$ cat src/rtl/pla_pkg.sv
// Shared definitions for the registered PLA: fuse layout helpers,
// config FSM states and derived-width functions.
package pla_pkg;

  // Config port FSM: accept writes, or spend one cycle copying shadow to active
  typedef enum logic {IDLE, COMMIT} cfg_state_e;

  // Macrocell control bits sit directly above the N_PT product-term selects
  localparam int REG_OFS = 0;
  localparam int INV_OFS = 1;

  // AND-row fuse for the true literal of signal s
  function automatic int true_bit(input int s);
    return 2 * s;
  endfunction

  // AND-row fuse for the complement literal of signal s
  function automatic int comp_bit(input int s);
    return 2 * s + 1;
  endfunction

  // Row width must hold either an AND row or an OR/macrocell row
  function automatic int cfg_w(input int n_sig, input int n_pt);
    return (2 * n_sig > n_pt + 2) ? 2 * n_sig : n_pt + 2;
  endfunction

  // Address width covering N_PT AND rows plus N_OUT macrocell rows
  function automatic int addr_w(input int n_rows);
    return (n_rows > 1) ? $clog2(n_rows) : 1;
  endfunction

endpackage

$ cat src/rtl/pla_macrocell.sv
// One PLA output: OR of selected product terms, polarity XOR,
// enabled flop (always clocked) and comb/registered output select.
module pla_macrocell #(
  parameter int N_PT = 8
) (
  input  logic            clk,
  input  logic            rst_n,
  input  logic            en,
  input  logic [N_PT-1:0] pt,
  input  logic [N_PT-1:0] pt_sel,
  input  logic            reg_mode,
  input  logic            invert,
  output logic            out,
  output logic            q
);

  logic d;
  logic q_d, q_q;

  // Sum of selected terms with optional inversion; flop loads only on en
  always_comb begin
    d   = (|(pt & pt_sel)) ^ invert;
    q_d = en ? d : q_q;
  end

  // Macrocell state flop; runs in comb mode too so feedback stays valid
  always_ff @(posedge clk or negedge rst_n) begin
    if (!rst_n) q_q <= 1'b0;
    else        q_q <= q_d;
  end

  assign q   = q_q;
  assign out = reg_mode ? q_q : d;

endmodule

$ cat src/rtl/reg_pla.sv
// Field-programmable registered PLA. AND plane over inputs plus macrocell
// feedback, one OR/macrocell row per output, double-buffered config with
// a one-cycle atomic commit.
// Build option: define PLA_READBACK_EN to get a registered readback of the
// active row at cfg_addr on cfg_rdata; otherwise cfg_rdata is tied to 0.
module reg_pla
  import pla_pkg::*;
#(
  parameter  int N_IN  = 4,
  parameter  int N_OUT = 5,
  parameter  int N_PT  = 8,
  localparam int N_SIG = N_IN + N_OUT,
  localparam int CFG_W = cfg_w(N_SIG, N_PT),
  localparam int AW    = addr_w(N_PT + N_OUT)
) (
  input  logic             clk,
  input  logic             rst_n,
  input  logic [N_IN-1:0]  in,
  input  logic             en,
  input  logic             cfg_valid,
  output logic             cfg_ready,
  input  logic [AW-1:0]    cfg_addr,
  input  logic [CFG_W-1:0] cfg_wdata,
  input  logic             cfg_commit,
  output logic             cfg_err,
  output logic [N_OUT-1:0] out,
  output logic [CFG_W-1:0] cfg_rdata
);

  localparam int            N_ROWS   = N_PT + N_OUT;
  localparam logic [AW:0]   N_ROWS_W = N_ROWS[AW:0];
  localparam int            REG_BIT  = N_PT + REG_OFS;
  localparam int            INV_BIT  = N_PT + INV_OFS;

  typedef struct packed {
    logic             valid;
    logic             commit;
    logic [AW-1:0]    addr;
    logic [CFG_W-1:0] wdata;
  } cfg_req_t;

  cfg_req_t req;
  assign req = {cfg_valid, cfg_commit, cfg_addr, cfg_wdata};

  cfg_state_e                       state_d, state_q;
  logic [N_ROWS-1:0][CFG_W-1:0]     shadow_d, shadow_q;
  logic [N_ROWS-1:0][CFG_W-1:0]     active_d, active_q;
  logic                             err_d, err_q;
  logic                             addr_ok;

  logic [N_OUT-1:0]                 fb;
  logic [N_SIG-1:0]                 sig;
  logic [N_PT-1:0]                  pt;

  assign addr_ok   = ({1'b0, req.addr} < N_ROWS_W);
  assign cfg_ready = (state_q == IDLE);
  assign cfg_err   = err_q;

  // Config FSM: shadow writes and commit request in IDLE, copy in COMMIT
  always_comb begin
    state_d  = state_q;
    shadow_d = shadow_q;
    active_d = active_q;
    err_d    = 1'b0;
    case (state_q)
      IDLE: begin
        if (req.valid) begin
          if (addr_ok) shadow_d[req.addr] = req.wdata;
          else         err_d = 1'b1;
        end
        if (req.commit) state_d = COMMIT;
      end
      COMMIT: begin
        active_d = shadow_q;
        state_d  = IDLE;
      end
      default: state_d = IDLE;
    endcase
  end

  // Config storage and FSM state
  always_ff @(posedge clk or negedge rst_n) begin
    if (!rst_n) begin
      state_q  <= IDLE;
      shadow_q <= '0;
      active_q <= '0;
      err_q    <= 1'b0;
    end else begin
      state_q  <= state_d;
      shadow_q <= shadow_d;
      active_q <= active_d;
      err_q    <= err_d;
    end
  end

  // Feedback is taken from macrocell flops only, so no comb loop can form
  assign sig = {fb, in};

  // AND plane: a row with no fuses set is disabled rather than constant 1
  always_comb begin
    pt = '0;
    for (int p = 0; p < N_PT; p++) begin
      pt[p] = |active_q[p][2*N_SIG-1:0];
      for (int s = 0; s < N_SIG; s++) begin
        if (active_q[p][true_bit(s)] && !sig[s]) pt[p] = 1'b0;
        if (active_q[p][comp_bit(s)] &&  sig[s]) pt[p] = 1'b0;
      end
    end
  end

  for (genvar j = 0; j < N_OUT; j++) begin : g_mc
    pla_macrocell #(.N_PT(N_PT)) u_mc (
      .clk      (clk),
      .rst_n    (rst_n),
      .en       (en),
      .pt       (pt),
      .pt_sel   (active_q[N_PT+j][N_PT-1:0]),
      .reg_mode (active_q[N_PT+j][REG_BIT]),
      .invert   (active_q[N_PT+j][INV_BIT]),
      .out      (out[j]),
      .q        (fb[j])
    );
  end

  // Fuses above each row's meaningful field are stored but have no function
  logic unused_active;
  assign unused_active = ^active_q;

`ifdef PLA_READBACK_EN
  logic [CFG_W-1:0] rdata_d, rdata_q;

  // Readback mux of the active row; invalid addresses read as zero
  always_comb begin
    rdata_d = '0;
    if (addr_ok) rdata_d = active_q[req.addr];
  end

  // One-cycle registered readback
  always_ff @(posedge clk or negedge rst_n) begin
    if (!rst_n) rdata_q <= '0;
    else        rdata_q <= rdata_d;
  end

  assign cfg_rdata = rdata_q;
`else
  assign cfg_rdata = '0;
`endif

endmodule
$ cat config.mk
export PLATFORM = asap7
export DESIGN_NAME = reg_pla
export DESIGN_NICKNAME = d
export VERILOG_FILES = /design/src/rtl/pla_pkg.sv /design/src/rtl/pla_macrocell.sv /design/src/rtl/reg_pla.sv
export SDC_FILE = /design/constraint.sdc
export NUM_CORES = 1
export LEC_CHECK = 0
export ABC_CLOCK_PERIOD_IN_PS = 288
export BUFFER_PORTS_ARGS = -buffer_cell BUFx4_ASAP7_75t_R
export CAP_MARGIN = 20
export CORE_MARGIN = 0.75
export CORE_UTILIZATION = 62
export CORNER = BC
export CTS_CLUSTER_DIAMETER = 20
export DETAILED_ROUTE_END_ITERATION = 16
export HOLD_SLACK_MARGIN = 2.0
export PLACE_DENSITY_LB_ADDON = 0.25
export SETUP_SLACK_MARGIN = 20.0
export SYNTH_ARGS = -nofsm -noshare
export SYNTH_HDL_FRONTEND = slang
export SYNTH_SLANG_ARGS = --single-unit
export TNS_END_PERCENT = 100
$ cat constraint.sdc
# times in ps, capacitances in fF
create_clock -name clk -period 288 [get_ports clk]
set_input_delay 14.4 -clock clk [delete_from_list [all_inputs] [get_ports clk]]
set_output_delay 14.4 -clock clk [all_outputs]
set_load 1 [all_outputs]
==> qor.tcl, run 1 <==
set qor(die-area_um2) 511
set qor(crit-reg2reg-launch) {state_q}
set qor(clock_skew_ps) 6.44
set qor(synth_flop_cell) {DFFASRHQNx1}
set qor(unrepaired_setup_endpoints_after_global_routing) {yes}
set qor(critPathBufInv) 1
set qor(critPathLaunchType) {flop}
set qor(normalized_max_slew_margin_pct) 8.34
set qor(via_count_of_the_first_global_routing_pass) 16200
set qor(fmax_ghz) 2.88
set qor(max_capacitance_violation_count) 0
set qor(seq_area_frac_synth_pct) 54.3
set qor(gr-total-overflow) 0
set qor(critPathLaunch) {active_q[101]}
set qor(postPlaceCellArea_um2) 296
set qor(fin_util_pct) 72.3
set qor(path_clk_slew_ps) 12
set qor(ioPinCount) 56
set qor(insertedDiodeCount) 0
set qor(synth.area.top_cells) {DFFASRHQNx1 54%, OA21x2 11%, NAND2x1 9.8%, AO21x1 4.2%, INVx1 3.7%}
set qor(clkLatencyLatePin_ps) 78
set qor(finalCritPeriodShare_pct) 121
set qor(crit_path_frequent_cell) {AND4x1}
set qor(totalWireLength_mm) 6.11
set qor(io_buffers) 37
set qor(cell_accounting_for_the_most_synthesized_area) {DFFASRHQNx1}
set qor(report.final.setup_viol) 5
set qor(fraction_of_final_layout_cells_with_drive_strength_greater_than_1_pct) 26.7
set qor(critical-path-max-stage-delay_ps) 52
set qor(synthesis.yosys.warnings) 1
set qor(setup_total_negative_slack_ps) -282
set qor(avgSynthCellArea_um2) 0.149
set qor(synth_async_sr_flop_share_pct) 100
set qor(timing.critical_path.arrival_ps) 333
set qor(number_of_drc_violations_after_detailed_routing) 0
set qor(r2r-end) {active_q[57]}
set qor(critical_path.top_delay_family) {simple AND/OR/NAND/NOR gates}
set qor(critical_path_required_ps) 274
set qor(maximum_number_of_pins_on_one_net_before_global_route_repair) 112
set qor(critical_path.endpoint_type) {output pin}
set qor(synth_cells) 1849
set qor(worst-path-stages) 8
set qor(place.detailed.instances) 2360
set qor(num-nets-final) 2384
set qor(final.hold.worst_slack_ps) 5.54
set qor(hold_path_class) {in2reg}
set qor(postSynthRegisterBits) 395
set qor(violations) {setup timing}
set qor(regToRegSetupSlack_ps) 20
set qor(final_cells) 2540
set qor(drt_first_pass_iters) 4
set qor(critical-path-slowest-cell) {DFFASRHQNx1}
set qor(synth_top_area_share_pct) 54.3
set qor(initial_utilization_pct) 63.0
set qor(die-width_um) 22.6
set qor(grt_pass1_wl_mm) 9.23
set qor(max_slew.worst_pin.slew_ps) 293
set qor(cellLeakagePower_nw) 154
set qor(die_y_um) 22.6
set qor(tritoncts_buffer_count) 45
set qor(floorplan.core_area_um2) 438
set qor(end_point_of_the_critical_path) {out[1]}
set qor(std_cell_rows) 77
set qor(timing.critical_path.cells) {AND4x1, AND3x1, AND4x1, OR5x1, AND4x1, AND5x1, AOI221x1, BUFx5}
set qor(run_status) {complete, but fails checks}
set qor(routabilityCongestion) 0.618
set qor(hpwl_mm) 4.01
set qor(netlist_area_um2) 276
set qor(ctsRootBufferMaster) {BUFx4}
set qor(area_delta_synth_final_pct) 14.7
set qor(drtIter0Drc) 566
set qor(detail_route.wl_per_cell_um) 2.40
set qor(globalRouteTotalUtil_pct) 14.5
set qor(post_route_cell_area_um2) 317
set qor(antenna_violating_nets_post_route) 0
set qor(worstRegToRegCells) 4
set qor(post-route-worst-setup-slack_ps) -59.5
set qor(post_drt_via_cell_ratio) 7.34
set qor(worst-setup-path-type) {reg2out}
set qor(final.min_clock_period_ps) 347
set qor(yosys.cell_types.count) 30
set qor(total_number_of_clock_tree_sinks) 395
set qor(clock_tree.htree_level_count) 2
set qor(drv_slew) 0
set qor(clock_path_buffers) 3
set qor(maximum_fanout_count_along_the_critical_path) 5
set qor(hold_violations) 0
set qor(max-vdd-ir-drop_v) 0.00829
set qor(power_density_nw_per_um2) 20400
set qor(cts_tree) {built}
set qor(routed-via-count) 18600
[synth_stat cells (2+ instances only)]
master and count:
AO21x1 131, BUFx12f 2, OAI22x1 4, AND4x1 41, NOR2x1 115, NAND3x1 8, AO31x2 5, AO221x1 6
AND2x2 57, INVx2 5, INVx1 233, AND5x1 13, BUFx6f 5, AND3x1 13, AOI221x1 10, OA21x2 291
OR5x1 17, BUFx3 3, OA22x2 10, BUFx2 123, OR4x1 15, NAND2x1 308, DFFASRHQNx1 395, AOI21x1 25
OR3x1 9
[cells in the final DEF, fill, tap and decap left out, types with 9 or more instances in the layout]
cell type and count:
AOI221x1 10, TIELOx1 18, OR5x1 16, BUFx8 56, NOR2x1 115, BUFx3 34
INVx1 231, BUFx6f 17, AO21x1 131, BUFx4 36, AND2x2 54, AND5x1 13
AND4x1 38, OA21x2 291, AND3x1 13, TIEHIx1 395, OR3x1 9, AOI21x1 25
OA22x2 10, NAND2x1 308, BUFx2 104, OR4x1 14, DFFASRHQNx1 395
[area by class of cell]
cell class / count / area [µm²]
flip-flops and latches: 395 / 150
fillers: 2164 / 121
multi-input cells: 1080 / 105
tie cells: 413 / 18.1
repair buffers: 180 / 16.3
clock buffers: 78 / 12.0
inverters: 238 / 10.5
well taps: 154 / 4.49
clock inverters: 2 / 0.146
[kinds of logic (layout without fill, tap and decap cells)]
kind of cell	Yosys count	after routing	share of synthesized area (%)
other cells	2	413	0.0317
buf+inv	372	498	7.64
compound gates	482	482	18.2
simple gates	598	598	19.9
flops	395	395	54.3
[tightest hold or removal path, delay by kind of cell]
family	cells	cell delay [ps]
compound gates	1	23
buf+inv	3	56
[power by group]
part | internal, mW | switching (mW)
clock network | 1.05 | 0.732
registers | 2.62 | 0.484
logic | 0.875 | 0.707
total | 4.54 | 1.92
[repair_timing]
| action | CTS | global route |
|---|---|---|
| endpoints found under the hold margin | 316 | 19 |
| pin swaps | 15 | 15 |
| setup buffers | 5 | 5 |
| hold buffers | 84 | 6 |
| endpoints found under the setup margin | 6 | 6 |
[per-layer routing]
layer  routed length (µm)  GRT usage [%]
M3                   2990           28.5
M6                      3              0
M5                    128           2.34
M4                   1030           4.69
M7                      0              0
M2                   1960           36.4
[worst min path at each step]
stage                              from       endpoint  slack (ps)  cells after the start
after floorplan                   rst_n    active_q[0]          -3                      0
after global placement       cfg_commit        state_q          34                      2
after detailed placement          rst_n   shadow_q[37]          29                      1
after CTS                 cfg_wdata[15]   shadow_q[69]           3                      5
after global routing       cfg_wdata[0]  shadow_q[126]           2                      4
final                      cfg_wdata[0]   shadow_q[54]           6                      4
[registers in the layout (all words and copies together), names as in the netlist]
register	cells
active_q	194
shadow_q	194
g_mc.u_mc.q	5
cfg_err	1
state_q	1
[stage by stage]
stage / power (mW) / setup WS (ps)
4_1_cts: 6.42 / -61.1
3_5_place_dp: 4.62 / 8.25
5_1_grt: 6.62 / -70.5
3_3_place_gp: 4.60 / 15.2
6_report: 6.46 / -59.5
2_1_floorplan: 4.35 / 48.6
Power figures use the tool's default switching activity.
==> run 2: changes to the inputs <==
--- a/config.mk
+++ b/config.mk
@@ -9,13 +9,14 @@
 export BUFFER_PORTS_ARGS = -buffer_cell BUFx4_ASAP7_75t_R
 export CAP_MARGIN = 20
 export CORE_MARGIN = 0.75
-export CORE_UTILIZATION = 62
+export CORE_UTILIZATION = 55
 export CORNER = BC
 export CTS_CLUSTER_DIAMETER = 20
 export DETAILED_ROUTE_END_ITERATION = 16
 export HOLD_SLACK_MARGIN = 2.0
 export PLACE_DENSITY_LB_ADDON = 0.25
 export SETUP_SLACK_MARGIN = 20.0
+export SKIP_CTS_REPAIR_TIMING = 1
 export SYNTH_ARGS = -nofsm -noshare
 export SYNTH_HDL_FRONTEND = slang
 export SYNTH_SLANG_ARGS = --single-unit
==> qor.tcl, run 2 (synthesis gave the netlist of run 1 again) <==
set qor(via_count_of_the_first_global_routing_pass) 15900
set qor(clock_skew_ps) 10.2
set qor(final-seq-area_um2) 150
set qor(std_cell_rows) 82
set qor(max_slew.worst_pin.slew_ps) 218
set qor(final_cells) 2521
set qor(total_number_of_clock_tree_sinks) 395
set qor(hpwl_mm) 4.04
set qor(globalRouteTotalUtil_pct) 12.8
set qor(place.detailed.instances) 2377
set qor(cts_tree) {built}
set qor(post_route_cell_area_um2) 315
set qor(gr-total-overflow) 0
set qor(critical_path_required_ps) 274
set qor(tritoncts_buffer_count) 21
set qor(ioPinCount) 56
set qor(unrepaired_setup_endpoints_after_global_routing) {yes}
set qor(insertedDiodeCount) 0
set qor(m2Wirelength_mm) 2.05
set qor(routabilityCongestion) 0.605
set qor(drv_slew) 0
set qor(final.min_clock_period_ps) 339
set qor(initial_utilization_pct) 55.7
set qor(drt_first_pass_iters) 4
set qor(fillCellCount) 2494
set qor(num-nets-final) 2375
set qor(number_of_drc_violations_after_detailed_routing) 0
set qor(maximum_fanout_count_along_the_critical_path) 5
set qor(post-route-worst-setup-slack_ps) -51.0
set qor(finalCritPeriodShare_pct) 118
set qor(die-area_um2) 571
set qor(totalWireLength_mm) 6.16
set qor(drtIter0Drc) 627
set qor(clock_path_buffers) 3
set qor(hold_violations) 3
set qor(cellLeakagePower_nw) 154
set qor(power_density_nw_per_um2) 19700
set qor(m3_wirelength_mm) 3.08
set qor(routed-via-count) 18600
set qor(fmax_ghz) 2.95
set qor(max_capacitance_violation_count) 0
set qor(maximum_number_of_pins_on_one_net_before_global_route_repair) 93
set qor(die_y_um) 23.9
set qor(detail_route.wl_per_cell_um) 2.44
set qor(area_delta_synth_final_pct) 14.1
set qor(timing.critical_path.arrival_ps) 325
set qor(most-common-layout-cells) {395 x DFFASRHQNx1, 395 x TIEHIx1, 308 x NAND2x1}
set qor(io_buffers) 37
set qor(antenna_violating_nets_post_route) 0
set qor(fraction_of_final_layout_cells_with_drive_strength_greater_than_1_pct) 26.0
set qor(floorplan.core_area_um2) 495
set qor(critical_path.endpoint_type) {output pin}
set qor(area_used_by_multi_input_combinational_logic_um2) 105
set qor(report.final.setup_viol) 5
set qor(final.hold.worst_slack_ps) -1.65
set qor(run_status) {complete, but fails checks}
set qor(detailroute.wirelength.m4_um) 913
set qor(grt_pass1_wl_mm) 9.10
set qor(path_clk_slew_ps) 19
set qor(critPathLaunchType) {flop}
set qor(post_drt_via_cell_ratio) 7.38
set qor(total_power_mw) 6.21
set qor(postPlaceCellArea_um2) 297
set qor(violations) {hold timing, setup timing}
set qor(clock_tree.htree_level_count) 1
set qor(worst-setup-path-type) {reg2out}
set qor(max-vdd-ir-drop_v) 0.00891
set qor(clkLatencyLatePin_ps) 73
set qor(ctsRootBufferMaster) {BUFx8}
set qor(die-width_um) 23.9
set qor(hold_path_class) {in2async}
set qor(normalized_max_slew_margin_pct) 31.7
## run 2: cell count changes in the layout (fill, tap and decap cells not counted), moves of 3 or more
| cell | before | now |
|---|---|---|
| BUFx8 | 56 | 11 |
| BUFx3 | 34 | 65 |
| BUFx2 | 104 | 74 |
| BUFx16f | 0 | 18 |
| BUFx4 | 36 | 31 |
| AND4x1 | 38 | 35 |
| AND4x2 | 3 | 6 |
| INVx5 | 0 | 3 |
## run 2: final timing paths
check | start | endpoint | slack [ps] | cells after the start
min in group clk | cfg_wdata[17] | shadow_q[71] | 2 | 4
worst min register to register | shadow_q[121] | active_q[121] | 43 | 2
worst max register to register | g_mc[4].u_mc.q | g_mc[0].u_mc.q | 25 | 10
worst max-delay path | active_q[71] | out[2] | -51 | 8
max in group asynchronous | rst_n | shadow_q[21] | 200 | 6
worst min-delay path | rst_n | shadow_q[134] | -2 | 5
## run 2: final cells by class
class / instances / area share [%]
flip-flops and latches: 395 / 47.6
multi-input cells: 1080 / 33.4
tie cells: 413 / 5.74
repair buffers: 195 / 5.69
inverters: 238 / 3.34
clock buffers: 32 / 2.60
well taps: 164 / 1.52
clock inverters: 4 / 0.120
## run 2: routing by layer
metal,part of all wire (%),global-route usage (%)
M6,0,0
M5,2.0,1.66
M7,0,0
M3,50,26.4
M2,33,32.1
M4,15,2.94
## run 2: worst max-delay path, cell delays in order (launching register included)
cell,delay (ps)
DFFASRHQNx1,53
AND4x1,25
AND5x1,30
AND5x1,30
OR4x2,19
OA22x2,23
AND5x1,31
AOI221x1,18
BUFx4f,20
## run 2: through the flow
| step | util, % | setup TNS (ps) | setup WS (ps) |
|---|---|---|---|
| CTS | 61.8 | -301 | -65.3 |
| detailed placement | 60.1 | 0 | 11.0 |
| finish | 63.6 | -232 | -51.0 |
| floorplan | - | 0 | 48.6 |
| global route | 63.6 | -255 | -55.2 |
| global placement | 60.1 | 0 | 12.5 |
## run 2: power breakdown
group          switching (mW)  leakage, nW  total, mW  internal, mW
sequential              0.467         48.9       3.08          2.61
combinational           0.723         96.7       1.62         0.900
clock                   0.710         8.31       1.51         0.801
total                    1.90          154       6.21          4.31
==> run 3: changes to the inputs <==
==> constraint.sdc (replaced) <==
# times in ps, capacitances in fF
create_clock -name clk -period 288 [get_ports clk]
set_input_delay 43.2 -clock clk [delete_from_list [all_inputs] [get_ports clk]]
set_output_delay 43.2 -clock clk [all_outputs]
set_load 1 [all_outputs]
==> qor.tcl, run 3 (synthesis gave the netlist of run 1 again) <==
set qor(clkLatencyLatePin_ps) 74
set qor(setup_total_negative_slack_ps) -388
set qor(fillCellCount) 2515
set qor(globalRouteTotalUtil_pct) 13.1
set qor(total_power_mw) 6.31
set qor(drt_first_pass_iters) 4
set qor(finalCritPeriodShare_pct) 129
set qor(critical-path-slowest-cell) {DFFASRHQNx1}
set qor(regToRegSetupSlack_ps) 27
set qor(num-nets-final) 2417
set qor(critPathLaunch) {g_mc[3].u_mc.q}
set qor(end_point_of_the_critical_path) {out[2]}
set qor(area_used_by_multi_input_combinational_logic_um2) 105
set qor(antenna_violating_nets_post_route) 0
set qor(worstRegToRegCells) 10
set qor(final.min_clock_period_ps) 371
set qor(clock_skew_ps) 10.5
set qor(number_of_drc_violations_after_detailed_routing) 0
set qor(fmax_ghz) 2.69
set qor(std_cell_rows) 82
set qor(routabilityCongestion) 0.613
set qor(io_buffers) 37
set qor(hold_path_class) {in2async}
set qor(normalized_max_slew_margin_pct) 52.1
set qor(place.detailed.instances) 2497
set qor(critPathLaunchType) {flop}
set qor(hpwl_mm) 4.40
set qor(drtIter0Drc) 531
set qor(postPlaceCellArea_um2) 308
set qor(critical-path-max-stage-delay_ps) 47
set qor(totalWireLength_mm) 6.21
set qor(die-area_um2) 571
set qor(gr-total-overflow) 0
set qor(tritoncts_buffer_count) 21
set qor(critical_path.endpoint_type) {output pin}
set qor(maximum_number_of_pins_on_one_net_before_global_route_repair) 80
set qor(maximum_fanout_count_along_the_critical_path) 10
set qor(ioPinCount) 56
set qor(max_slew.worst_pin.slew_ps) 153
set qor(max-vdd-ir-drop_v) 0.00861
set qor(unrepaired_setup_endpoints_after_global_routing) {yes}
set qor(timing.critical_path.arrival_ps) 328
set qor(drv_slew) 0
set qor(most-common-layout-cells) {395 x DFFASRHQNx1, 395 x TIEHIx1, 308 x NAND2x1}
set qor(detail_route.wl_per_cell_um) 2.42
set qor(timing.critical_path.cells) {BUFx6f, AND2x2, AO21x1, NAND2x1, OR5x1, OA22x2, AND5x1, AOI221x1, BUFx5}
set qor(insertedDiodeCount) 0
set qor(floorplan.core_area_um2) 495
set qor(report.final.setup_viol) 5
set qor(die-width_um) 23.9
set qor(fraction_of_final_layout_cells_with_drive_strength_greater_than_1_pct) 27.2
set qor(ctsRootBufferMaster) {BUFx8}
set qor(critical_path_required_ps) 245
set qor(routed-via-count) 18700
set qor(run_status) {complete, but fails checks}
set qor(die_y_um) 23.9
set qor(post_route_cell_area_um2) 319
set qor(grt_pass1_wl_mm) 9.29
set qor(via_count_of_the_first_global_routing_pass) 16000
set qor(cts_tree) {built}
set qor(worst-setup-path-type) {reg2out}
set qor(hold_violations) 0
set qor(crit-reg2reg-launch) {g_mc[4].u_mc.q}
set qor(post_drt_via_cell_ratio) 7.29
set qor(pre_cts_ws_ps) -20.6
set qor(power_density_nw_per_um2) 19800
set qor(path_clk_slew_ps) 16
set qor(area_delta_synth_final_pct) 15.7
set qor(max_capacitance_violation_count) 0
set qor(violations) {setup timing}
set qor(final_cells) 2565
set qor(r2r-end) {g_mc[0].u_mc.q}
set qor(final-seq-area_um2) 150
set qor(cellLeakagePower_nw) 158
set qor(clock_path_buffers) 3
set qor(total_number_of_clock_tree_sinks) 395
set qor(clock_tree.htree_level_count) 1
set qor(initial_utilization_pct) 55.7
set qor(post-route-worst-setup-slack_ps) -83.2
-- run 3: changes by cell type in the layout (fill, tap and decap cells not counted), sizes merged --
cell  previous run  this run
BUF            227       265
INV            242       248
-- run 3: worst max-delay path: cells and delay by family (launching register included) --
kind,cells,cell delay (ps)
and+or+nand+nor,4,91
DFF,1,47
AOI/OAI and AO/OA,3,63
buffers and inverters,2,45
-- run 3: how the worst min path moves through the flow --
stage,from,end,slack (ps)
6_report,rst_n,shadow_q[40],6
5_1_grt,cfg_wdata[0],shadow_q[54],2
4_1_cts,cfg_commit,state_q,-15
3_5_place_dp,active_q[220],active_q[220],46
3_3_place_gp,active_q[222],active_q[222],47
2_1_floorplan,rst_n,active_q[0],26
-- run 3: cell type report --
class | count | area share [%]
clock buffer | 28 | 2.35
timing repair buffer | 237 | 7.11
tie | 413 | 5.66
inverter | 238 | 3.29
clock inverter | 10 | 0.269
multi-input combinational | 1080 | 32.9
tap | 164 | 1.50
sequential | 395 | 46.9
-- run 3: stage by stage --
stage	utilization, %	hold slack [ps]
global placement	62.3	47.0
finish	64.5	5.82
floorplan	-	26.3
global route	64.5	2.37
CTS	64.0	-14.7
detailed placement	62.3	45.9
-- run 3: layer usage --
metal / GRT usage, % / vias up / routed length, µm
M4: 3.41 / 86 / 946
M1: - / 6617 / -
M6: 0 / 0 / 0
M3: 26.4 / 1452 / 3040
M2: 33.8 / 10600 / 2140
M7: 0 / - / 0
M5: 1.20 / 0 / 84
-- run 3: power breakdown --
group | switching [mW] | internal [mW] | total, mW
Clock | 0.733 | 0.752 | 1.48
Combinational | 0.800 | 0.987 | 1.79
Sequential | 0.430 | 2.61 | 3.04
